[config.mk]
export PLATFORM = ihp-sg13g2
export DESIGN_NAME = blue_sprite_addr
export DESIGN_NICKNAME = d
export VERILOG_FILES = /design/src/rtl/blue_sprite_addr_pkg.sv /design/src/rtl/blue_sprite_addr_anim_seq.sv /design/src/rtl/blue_sprite_addr.sv
export SDC_FILE = /design/constraint.sdc
export NUM_CORES = 1
export LEC_CHECK = 0
export BUFFER_PORTS_ARGS = -buffer_cell sg13g2_buf_2
export CORE_MARGIN = 20
export CORE_UTILIZATION = 65
export CTS_CLUSTER_SIZE = 4
export DETAILED_ROUTE_END_ITERATION = 12
export MAX_ROUTING_LAYER = Metal4
export PLACE_DENSITY = 0.89
export SLEW_MARGIN = 20
export SYNTH_ARGS = -nofsm -noshare
export SYNTH_HDL_FRONTEND = slang
export SYNTH_SLANG_ARGS = --single-unit
[constraint.sdc]
create_clock -name clk -period 4.2 [get_ports clk]
set_input_delay 0.21 -clock clk [delete_from_list [all_inputs] [get_ports clk]]
set_output_delay 0.21 -clock clk [all_outputs]
set_load 0.02 [all_outputs]
[src/rtl/blue_sprite_addr_pkg.sv]
// ---------------------------------------------------------------------------
// blue_sprite_addr_pkg
// Shared definitions for the character sprite address / animation blocks and
// the downstream display stage.
//   anim_e        : animation selector encoding (STATIC / WALK_R / WALK_L)
//   SPR_W_DEF     : default sprite width in pixels
//   SPR_H_DEF     : default sprite height in pixels
//   ANIM_FRAMES   : number of frames in every animation loop
// ---------------------------------------------------------------------------
package blue_sprite_addr_pkg;

    typedef enum logic [1:0] {
        ANIM_STATIC = 2'd0,
        ANIM_WALK_R = 2'd1,
        ANIM_WALK_L = 2'd2
    } anim_e;

    localparam int SPR_W_DEF   = 40;
    localparam int SPR_H_DEF   = 40;
    localparam int ANIM_FRAMES = 4;

    // Map the two direction keys onto the requested animation. Both held or
    // both released means the character stands still.
    function automatic anim_e decode_req(input logic move_left, input logic move_right);
        if (move_left == move_right) return ANIM_STATIC;
        else if (move_right)         return ANIM_WALK_R;
        else                         return ANIM_WALK_L;
    endfunction

endpackage

[src/rtl/blue_sprite_addr_anim_seq.sv]
// ---------------------------------------------------------------------------
// blue_sprite_addr_anim_seq
// Animation sequencer: decodes the key request, holds the live animation
// state, divides the clock down to the frame rate and steps a 4-frame counter.
//   clk, rst       : clock, synchronous active-high reset
//   move_left_i    : left key held
//   move_right_i   : right key held
//   cur_st_o       : live animation state
//   live_fr_o      : live frame index 0..3
//   frame_tick_o   : one-cycle pulse, high in the cycle live_fr_o has just advanced
// ---------------------------------------------------------------------------
module blue_sprite_addr_anim_seq
    import blue_sprite_addr_pkg::*;
#(
    parameter int FRAME_DIV = 6000000
) (
    input  logic       clk,
    input  logic       rst,
    input  logic       move_left_i,
    input  logic       move_right_i,
    output anim_e      cur_st_o,
    output logic [1:0] live_fr_o,
    output logic       frame_tick_o
);

    localparam int DIV_W = (FRAME_DIV > 1) ? $clog2(FRAME_DIV) : 1;
    localparam logic [DIV_W-1:0] DIV_LAST = DIV_W'(FRAME_DIV - 1);

    anim_e            req;
    anim_e            cur_st_q, cur_st_d;
    logic [1:0]       live_fr_q, live_fr_d;
    logic [DIV_W-1:0] div_q, div_d;
    logic             tick_q, tick_d;

    always_comb begin
        // NOTE: every signal driven here gets a default first so that no path
        // leaves it unassigned, which would otherwise infer a latch.
        req       = decode_req(move_left_i, move_right_i);
        cur_st_d  = cur_st_q;
        live_fr_d = live_fr_q;
        div_d     = div_q;
        tick_d    = 1'b0;

        if (req != cur_st_q) begin
            // A new request restarts the animation from frame 0; it also wins
            // over a coincident divider terminal count, so no tick is issued.
            cur_st_d  = req;
            live_fr_d = 2'd0;
            div_d     = '0;
        end else if (div_q == DIV_LAST) begin
            div_d     = '0;
            live_fr_d = live_fr_q + 2'd1;
            tick_d    = 1'b1;
        end else begin
            div_d     = div_q + DIV_W'(1);
        end
    end

    always_ff @(posedge clk) begin
        // NOTE: state registers use non-blocking assignments so every flop
        // samples its pre-edge inputs regardless of statement order.
        if (rst) begin
            cur_st_q  <= ANIM_STATIC;
            live_fr_q <= 2'd0;
            div_q     <= '0;
            tick_q    <= 1'b0;
        end else begin
            cur_st_q  <= cur_st_d;
            live_fr_q <= live_fr_d;
            div_q     <= div_d;
            tick_q    <= tick_d;
        end
    end

    assign cur_st_o     = cur_st_q;
    assign live_fr_o    = live_fr_q;
    assign frame_tick_o = tick_q;

endmodule

[src/rtl/blue_sprite_addr.sv]
// ---------------------------------------------------------------------------
// blue_sprite_addr
// Address generation for the blue character sprite: registered ROM address
// and in-box flag for the current scan position, plus the animation selector
// and frame index latched once per video frame at scan point (0,0).
//   clk, rst     : clock, synchronous active-high reset
//   h_cnt, v_cnt : current VGA scan column / row
//   pos_x, pos_y : sprite top-left corner
//   move_left    : left key held
//   move_right   : right key held
//   sprite_addr  : ROM address for the scan pixel (0 outside the box), 1 cycle
//   sprite_hit   : scan pixel inside sprite box, aligned with sprite_addr
//   sprite_hit_d : sprite_hit delayed one cycle, aligned with ROM data
//   anim_sel     : displayed animation (anim_e encoding)
//   frame_idx    : displayed frame 0..3
//   frame_tick   : pulse when the live frame counter advances
// ---------------------------------------------------------------------------
module blue_sprite_addr
    import blue_sprite_addr_pkg::*;
#(
    parameter int SPR_W     = SPR_W_DEF,
    parameter int SPR_H     = SPR_H_DEF,
    parameter int ADDR_W    = 11,
    parameter int FRAME_DIV = 6000000
) (
    input  logic              clk,
    input  logic              rst,
    input  logic [9:0]        h_cnt,
    input  logic [9:0]        v_cnt,
    input  logic [9:0]        pos_x,
    input  logic [9:0]        pos_y,
    input  logic              move_left,
    input  logic              move_right,
    output logic [ADDR_W-1:0] sprite_addr,
    output logic              sprite_hit,
    output logic              sprite_hit_d,
    output logic [1:0]        anim_sel,
    output logic [1:0]        frame_idx,
    output logic              frame_tick
);

    anim_e      cur_st;
    logic [1:0] live_fr;

    blue_sprite_addr_anim_seq #(
        .FRAME_DIV (FRAME_DIV)
    ) u_anim_seq (
        .clk          (clk),
        .rst          (rst),
        .move_left_i  (move_left),
        .move_right_i (move_right),
        .cur_st_o     (cur_st),
        .live_fr_o    (live_fr),
        .frame_tick_o (frame_tick)
    );

    // ---------------- hit test and address ----------------
    logic [10:0]       x_lo, x_hi, y_lo, y_hi, h_ext, v_ext;
    logic              hit_d;
    logic [9:0]        col, row, col_m;
    logic [ADDR_W-1:0] addr_d;

    anim_e             anim_sel_q;
    logic [1:0]        frame_idx_q;
    logic              hit_q, hit_dly_q;
    logic [ADDR_W-1:0] addr_q;

    always_comb begin
        // Box bounds are formed at 11 bits so a sprite near the right/bottom
        // edge cannot wrap its far bound back into the low columns.
        h_ext = {1'b0, h_cnt};
        v_ext = {1'b0, v_cnt};
        x_lo  = {1'b0, pos_x};
        y_lo  = {1'b0, pos_y};
        x_hi  = x_lo + 11'(SPR_W);
        y_hi  = y_lo + 11'(SPR_H);
        hit_d = (h_ext >= x_lo) && (h_ext < x_hi) && (v_ext >= y_lo) && (v_ext < y_hi);

        col = h_cnt - pos_x;
        row = v_cnt - pos_y;
        // Walking left reuses the walk-right frames mirrored. The latched
        // selector is used so the mirror only flips at a frame boundary.
        col_m = (anim_sel_q == ANIM_WALK_L) ? (10'(SPR_W - 1) - col) : col;

        addr_d = hit_d ? (ADDR_W'(row) * ADDR_W'(SPR_W) + ADDR_W'(col_m)) : '0;
    end

    always_ff @(posedge clk) begin
        if (rst) begin
            addr_q      <= '0;
            hit_q       <= 1'b0;
            hit_dly_q   <= 1'b0;
            anim_sel_q  <= ANIM_STATIC;
            frame_idx_q <= 2'd0;
        end else begin
            addr_q    <= addr_d;
            hit_q     <= hit_d;
            hit_dly_q <= hit_q;
            // Display selection changes only at the top-left scan point so a
            // frame is never drawn half in one pose and half in another.
            if ((h_cnt == 10'd0) && (v_cnt == 10'd0)) begin
                anim_sel_q  <= cur_st;
                frame_idx_q <= live_fr;
            end
        end
    end

    assign sprite_addr  = addr_q;
    assign sprite_hit   = hit_q;
    assign sprite_hit_d = hit_dly_q;
    assign anim_sel     = anim_sel_q;
    assign frame_idx    = frame_idx_q;

endmodule
# Word level (Yosys, flattened, before mapping)

Index checks and enable logic that the tools add are counted.

$add $sub $neg: 8
Multiply operators: 1
Div/mod/pow operators: 0
$lt $le $gt $ge: 4
Equality and inequality tests: 4
Shifts and indexed selects: 0
Muxes and demuxes: 4
Bitwise gates (word level): 1
Reductions and logical operators: 9

Operators by type and width:

| cell                    | number |
|---|---|
| $add A23 B1 Y23 const B | 1 |
| $eq A23 B23 Y1 const B  | 1 |
| $add A10 B6 Y11 const B | 2 |
| $lt A10 B11 Y1          | 2 |
| $ge A10 B10 Y1          | 2 |
| $logic_not A10 Y1       | 2 |
| $sub A10 B10 Y10        | 2 |
| $add A11 B10 Y11        | 1 |
| $mul A10 B3 Y8 const B  | 1 |
| $mux W10                | 1 |
| $sub A6 B10 Y10 const A | 1 |
| $logic_and A1 B1 Y1     | 4 |
| $mux W2                 | 2 |
| $reduce_or A2 Y1        | 2 |
| $reduce_or A3 Y1        | 1 |
| $add A2 B1 Y2 const B   | 1 |
| $eq A2 B2 Y1 const B    | 1 |
| $ne A2 B2 Y1            | 1 |
| $eq A1 B1 Y1            | 1 |
| $mux W1                 | 1 |
| $not A1 Y1              | 1 |

Bits in registers: 45
Latch bits: 0
Memory bits (writable): 0
Memory bits (read-only): 0
Input port bits: 44
Output and inout bits: 18
Word-level logic and storage cells: 40
Memories: 0

# Depth between registers and ports, before layout

Depth in word-level cells: 7
Depth in mapped cells: 17
Mapped depth without buffers: 13

# Hierarchy

From an unflattened synthesis, not the netlist that was laid out.

Cell total of the unflattened synthesis: 565
Area total of the unflattened synthesis: 7457.0 µm²

Modules (own cells, without submodules):

| module                    | times used | cells each | area each (µm²) | seq. area each (µm²) |
|---|---|---|---|---|
| blue_sprite_addr          | 1          | 431        | 4907.8          | 832.8 |
| blue_sprite_addr_anim_seq | 1          | 134        | 2549.2          | 1371.7 |

# Least setup slack after synthesis

No wires, ideal clock.

Kind: in2reg
Start point: in h_cnt[2]
End point: reg addr_q[9] (netlist: sprite_addr[9])
Library setup time: 121 ps
Arrival: 2076 ps
Required time: 4079 ps
Slack: 2003 ps
Stages on the path: 15
Buffers on the path: 2
Cell sequence: buf_16 -> nor2b_2 -> o21ai_1 -> buf_4 -> a221oi_1 -> nor4_2 -> and3_1 -> a22oi_1 -> and2_2 -> a221oi_1 -> a221oi_1 -> nor3_2 -> a21oi_2 -> or3_1 -> a21oi_2

Longest elaborated chain between the ends: 6
Elaborated cells on any way between the ends: 11
Classes of those cells: add/sub (3); order compare (2); mux (1); bitwise (1); reduce/logical (4)

Ends and longest elaborated chain:

| element                                                  | line                   | text |
|---|---|---|
| from (decl)                                              | blue_sprite_addr.sv:28 | `input logic [9:0] h_cnt,` |
| branches (longest 6 deep; another with $add A11 B10 Y11) | n/a                    |  |
| to (signal assigned)                                     | blue_sprite_addr.sv:96 | `addr_q <= addr_d;` |
| to (decl)                                                | blue_sprite_addr.sv:66 | `logic [ADDR_W-1:0] addr_q;` |

Several ways; the timed one is not identified.
A chain may end at the register's enable or synchronous reset.

# Worst setup path after layout

Start point: in pos_x[0]
End point: reg addr_q[9] (netlist: sprite_addr[9])

Longest elaborated chain between the ends: 7
Elaborated cells on any way between the ends: 12
Classes of those cells: add/sub (4); order compare (2); mux (1); bitwise (1); reduce/logical (4)

Ends and longest elaborated chain:

| element                                                  | line                   | text |
|---|---|---|
| from (decl)                                              | blue_sprite_addr.sv:30 | `input logic [9:0] pos_x,` |
| branches (longest 7 deep; another with $add A11 B10 Y11) | n/a                    |  |

Several ways; the timed one is not identified.

==> impl_metrics.tcl <==
set metrics [dict create \
    fin_skew_ns 0.00324 \
    cp_top_family "compound AO/OA/AOI/OAI gates" \
    synth_top_area_share_pct 28.2 \
    end_kind "register" \
    fp-row-count 28 \
    synthMostInstantiatedCell "nor2_1" \
    cts-root-buf "buf_4" \
    hold_viol_final 0 \
    chipWidth_um 150 \
    path_depth 14 \
    cts.sinks 45 \
    p_int_uw 813 \
    antenna_cells 0 \
    cpPeakStageDelay_ns 0.42 \
    multi_input_area_um2 4980 \
    worstHoldPathType "input port to register" \
    fp.dieH_um 150 \
    synth_cells 594 \
    start_kind "input port" \
    cp_data_required_time_ns 4.29 \
    synthTopCellsByArea "dfrbpq_1 28%, xnor2_1 12%, nor2_1 7.0%" \
    critPathArrivalTime_ns 2.62 \
    cts-buffers-inserted 9 \
    p_leak_uw 0.229 \
    r2r_cells 14 \
    max-vdd-ir-drop_v 0.00186 \
    postCtsSetupBuffers 0 \
    combPwrFrac_pct 32.6 \
    overflow 0 \
    setup_viol_count_final 0 \
    max-slew-margin-rel_pct 80.8 \
    grt_pass1_vias 4064 \
    slowest_stage "a221oi_1" \
    grt_max_degree 9 \
    routed_wl_mm 14.3 \
    path_clk_slew_ns 0.04 \
    nFillCells 588 \
    crit_chain "buf_2 -> nor2b_2 -> a221oi_1 -> nor4_1 -> nor3_1 -> buf_1 -> xnor2_1 -> o21ai_1 -> a22oi_1 -> a221oi_1 -> nor3_2 -> a21oi_2 -> or3_1 -> a21oi_2" \
    cts_max_level 3 \
    critPathMaxFanout 8 \
    period_needed_ns 2.52 \
    pwr-share-seq_pct 52.5 \
    drv_cap 0 \
    ctsHoldBuffers 0 \
    drtAntennaViolNets 0 \
    routed_via_density 6.08 \
    start_util_pct 67.5 \
    syn_area_per_cell_um2 13.2 \
    fmax_mhz 396 \
    period_share_pct 60.1 \
    metal2_length_mm 7.89 \
    hpwl_mm 11.9 \
    cts_tree "built" \
    ff_latch_area_um2 2200 \
    power.share.clock_pct 14.9 \
    power.switching_uw 304 \
    drive_gt1_share_pct 13.1 \
    cp_num_buf_inv 2 \
    worstSetupPathType "input port to register" \
    cts_resized 0 \
    vias 4174 \
    dieArea_um2 22400 \
    routed.top_layer "Metal4" \
    drt-initial-drc-count 315 \
    taps 0 \
    drv_fanout 0 \
    drc_errors 0 \
    tns_ns 0 \
    clockBufferDepth 2 \
    ys_warn_count 1 \
    synth_seq_cells 45 \
    power_density_nw_per_um2 132 \
    slew_violations 0 \
    firstDrtPassIters 4 \
    rsz0062_at_grt "no" \
    ios 62 \
    clk_latency_ns 0.22 \
    post_drt_wl_per_cell_um 20.8 \
    metal4WireLength_um 573 \
    worst_pin_slew_ns 0.482 \
    dpl_cell_area_um2 8330 \
    io_buffers 61 \
    ys.flop_type "dfrbpq_1" \
    nets 730 \
    hold-path-cell-count 3 \
    gp_congestion 0.645 \
    synth_top_area_cell "dfrbpq_1" \
    synth_seq_area_share_pct 28.2 \
    final_area_um2 8480 \
    status "finished, final reports clean" \
    metal3WireLength_mm 5.83 \
    synth.distinct_cells 41 \
    syn_to_final_growth_pct 8.35 \
    p_sw_share_pct 27.2 \
    yosys-top-cells-count "75 x nor2_1, 63 x xnor2_1, 57 x o21ai_1, 45 x dfrbpq_1, 38 x nand2_1" \
    core_area_um2 11600 \
    grt_use_total_pct 12.4 \
    synth_area_um2 7820 \
    antenna_found_initial 0 \
    grt_pass1_wl_mm 23.4 \
]
-- flip-flops by register name, indices dropped and copies added (netlist names) --
signal	cells
anim_sel	2
frame_idx	2
sprite_addr	11
sprite_hit	1
sprite_hit_d	1
u_anim_seq.cur_st_o	2
u_anim_seq.div_q	23
u_anim_seq.frame_tick_o	1
u_anim_seq.live_fr_o	2
-- per-stage QoR --
| step | worst slack [ns] | std cells | utilization (%) | total power, uW | hold WS, ns |
|---|---|---|---|---|---|
| after floorplan | 2.00 | 638 | - | 892 | 0.273 |
| after global placement | 1.62 | 675 | 71.9 | 939 | 0.258 |
| after detailed placement | 1.52 | 675 | 71.9 | 950 | 0.263 |
| after CTS | 1.75 | 687 | 73.2 | 1120 | 0.177 |
| after global routing | 1.52 | 687 | 73.2 | 1180 | 0.165 |
| final | 1.68 | 687 | 73.2 | 1120 | 0.189 |
-- worst paths after layout --
path / slack (ns) / from / end
hold reg to reg: 0.28 / sprite_hit$_SDFF_PP0_ / sprite_hit_d$_SDFF_PP0_
setup / recovery: 1.68 / pos_x[0] / sprite_addr[9]$_SDFF_PP0_
setup reg to reg: 1.71 / anim_sel[1]$_SDFFE_PP0P_ / sprite_addr[9]$_SDFF_PP0_
hold / removal: 0.19 / move_left / u_anim_seq.cur_st_o[0]$_SDFFE_PP0P_
-- layer usage --
layer   GRT usage, %  up-vias
Metal1             -     2198
Metal5             -        -
Metal3          12.6      141
Metal2          24.6     1835
Metal4             0        0
-- logic make-up after synthesis --
family / share of synthesized area (%)
mux: 0.928
simple gates: 29.9
buf+inv: 8.14
xor+xnor: 16.0
flops: 28.2
compound gates: 16.8
other cells: 0.0928
-- worst reg2reg max path, delay by kind of cell, from the launching register on --
| family | cells | stage delay, ns |
|---|---|---|
| buffers and inverters | 1 | 0.20 |
| DFF | 1 | 0.22 |
| xor gates and xnor gates | 2 | 0.30 |
| AOI/OAI and AO/OA | 6 | 0.77 |
| and+or+nand+nor | 5 | 0.86 |
-- cells in the final DEF, fill, tap and decap left out, types with 2 or more instances in the layout --
cell       n
a21o_1     7
a21oi_1   32
a21oi_2    5
a221oi_1  17
a22oi_1    9
and2_1    12
and3_1     3
and4_1     2
buf_1     13
buf_2     61
buf_4      9
dfrbpq_1  45
inv_1     32
mux2_1     4
nand2_1   38
nand2b_1  18
nand3_1   22
nand3b_1   4
nand4_1   10
nor2_1    75
nor2_2     2
nor2b_1   20
nor2b_2    5
nor3_1    22
nor4_1    16
nor4_2     2
o21ai_1   57
or2_1      5
or3_1      2
tiehi     45
xnor2_1   63
xor2_1    23
-- cell type report --
cell class | count | share of cell area, %
clock buffer | 9 | 1.54
multi-input combinational | 480 | 58.7
tie | 45 | 3.85
inverter | 31 | 2.08
sequential | 45 | 26.0
timing repair buffer | 74 | 7.64
clock inverter | 3 | 0.193
-- power by group through the flow --
stage	clock network, uW	logic (uW)	registers (uW)
floorplan	0	298	594
global placement	0	346	593
detailed placement	0	357	593
CTS	173	358	586
global route	191	401	585
finish	167	364	586
(Power assumes the default switching activity.)
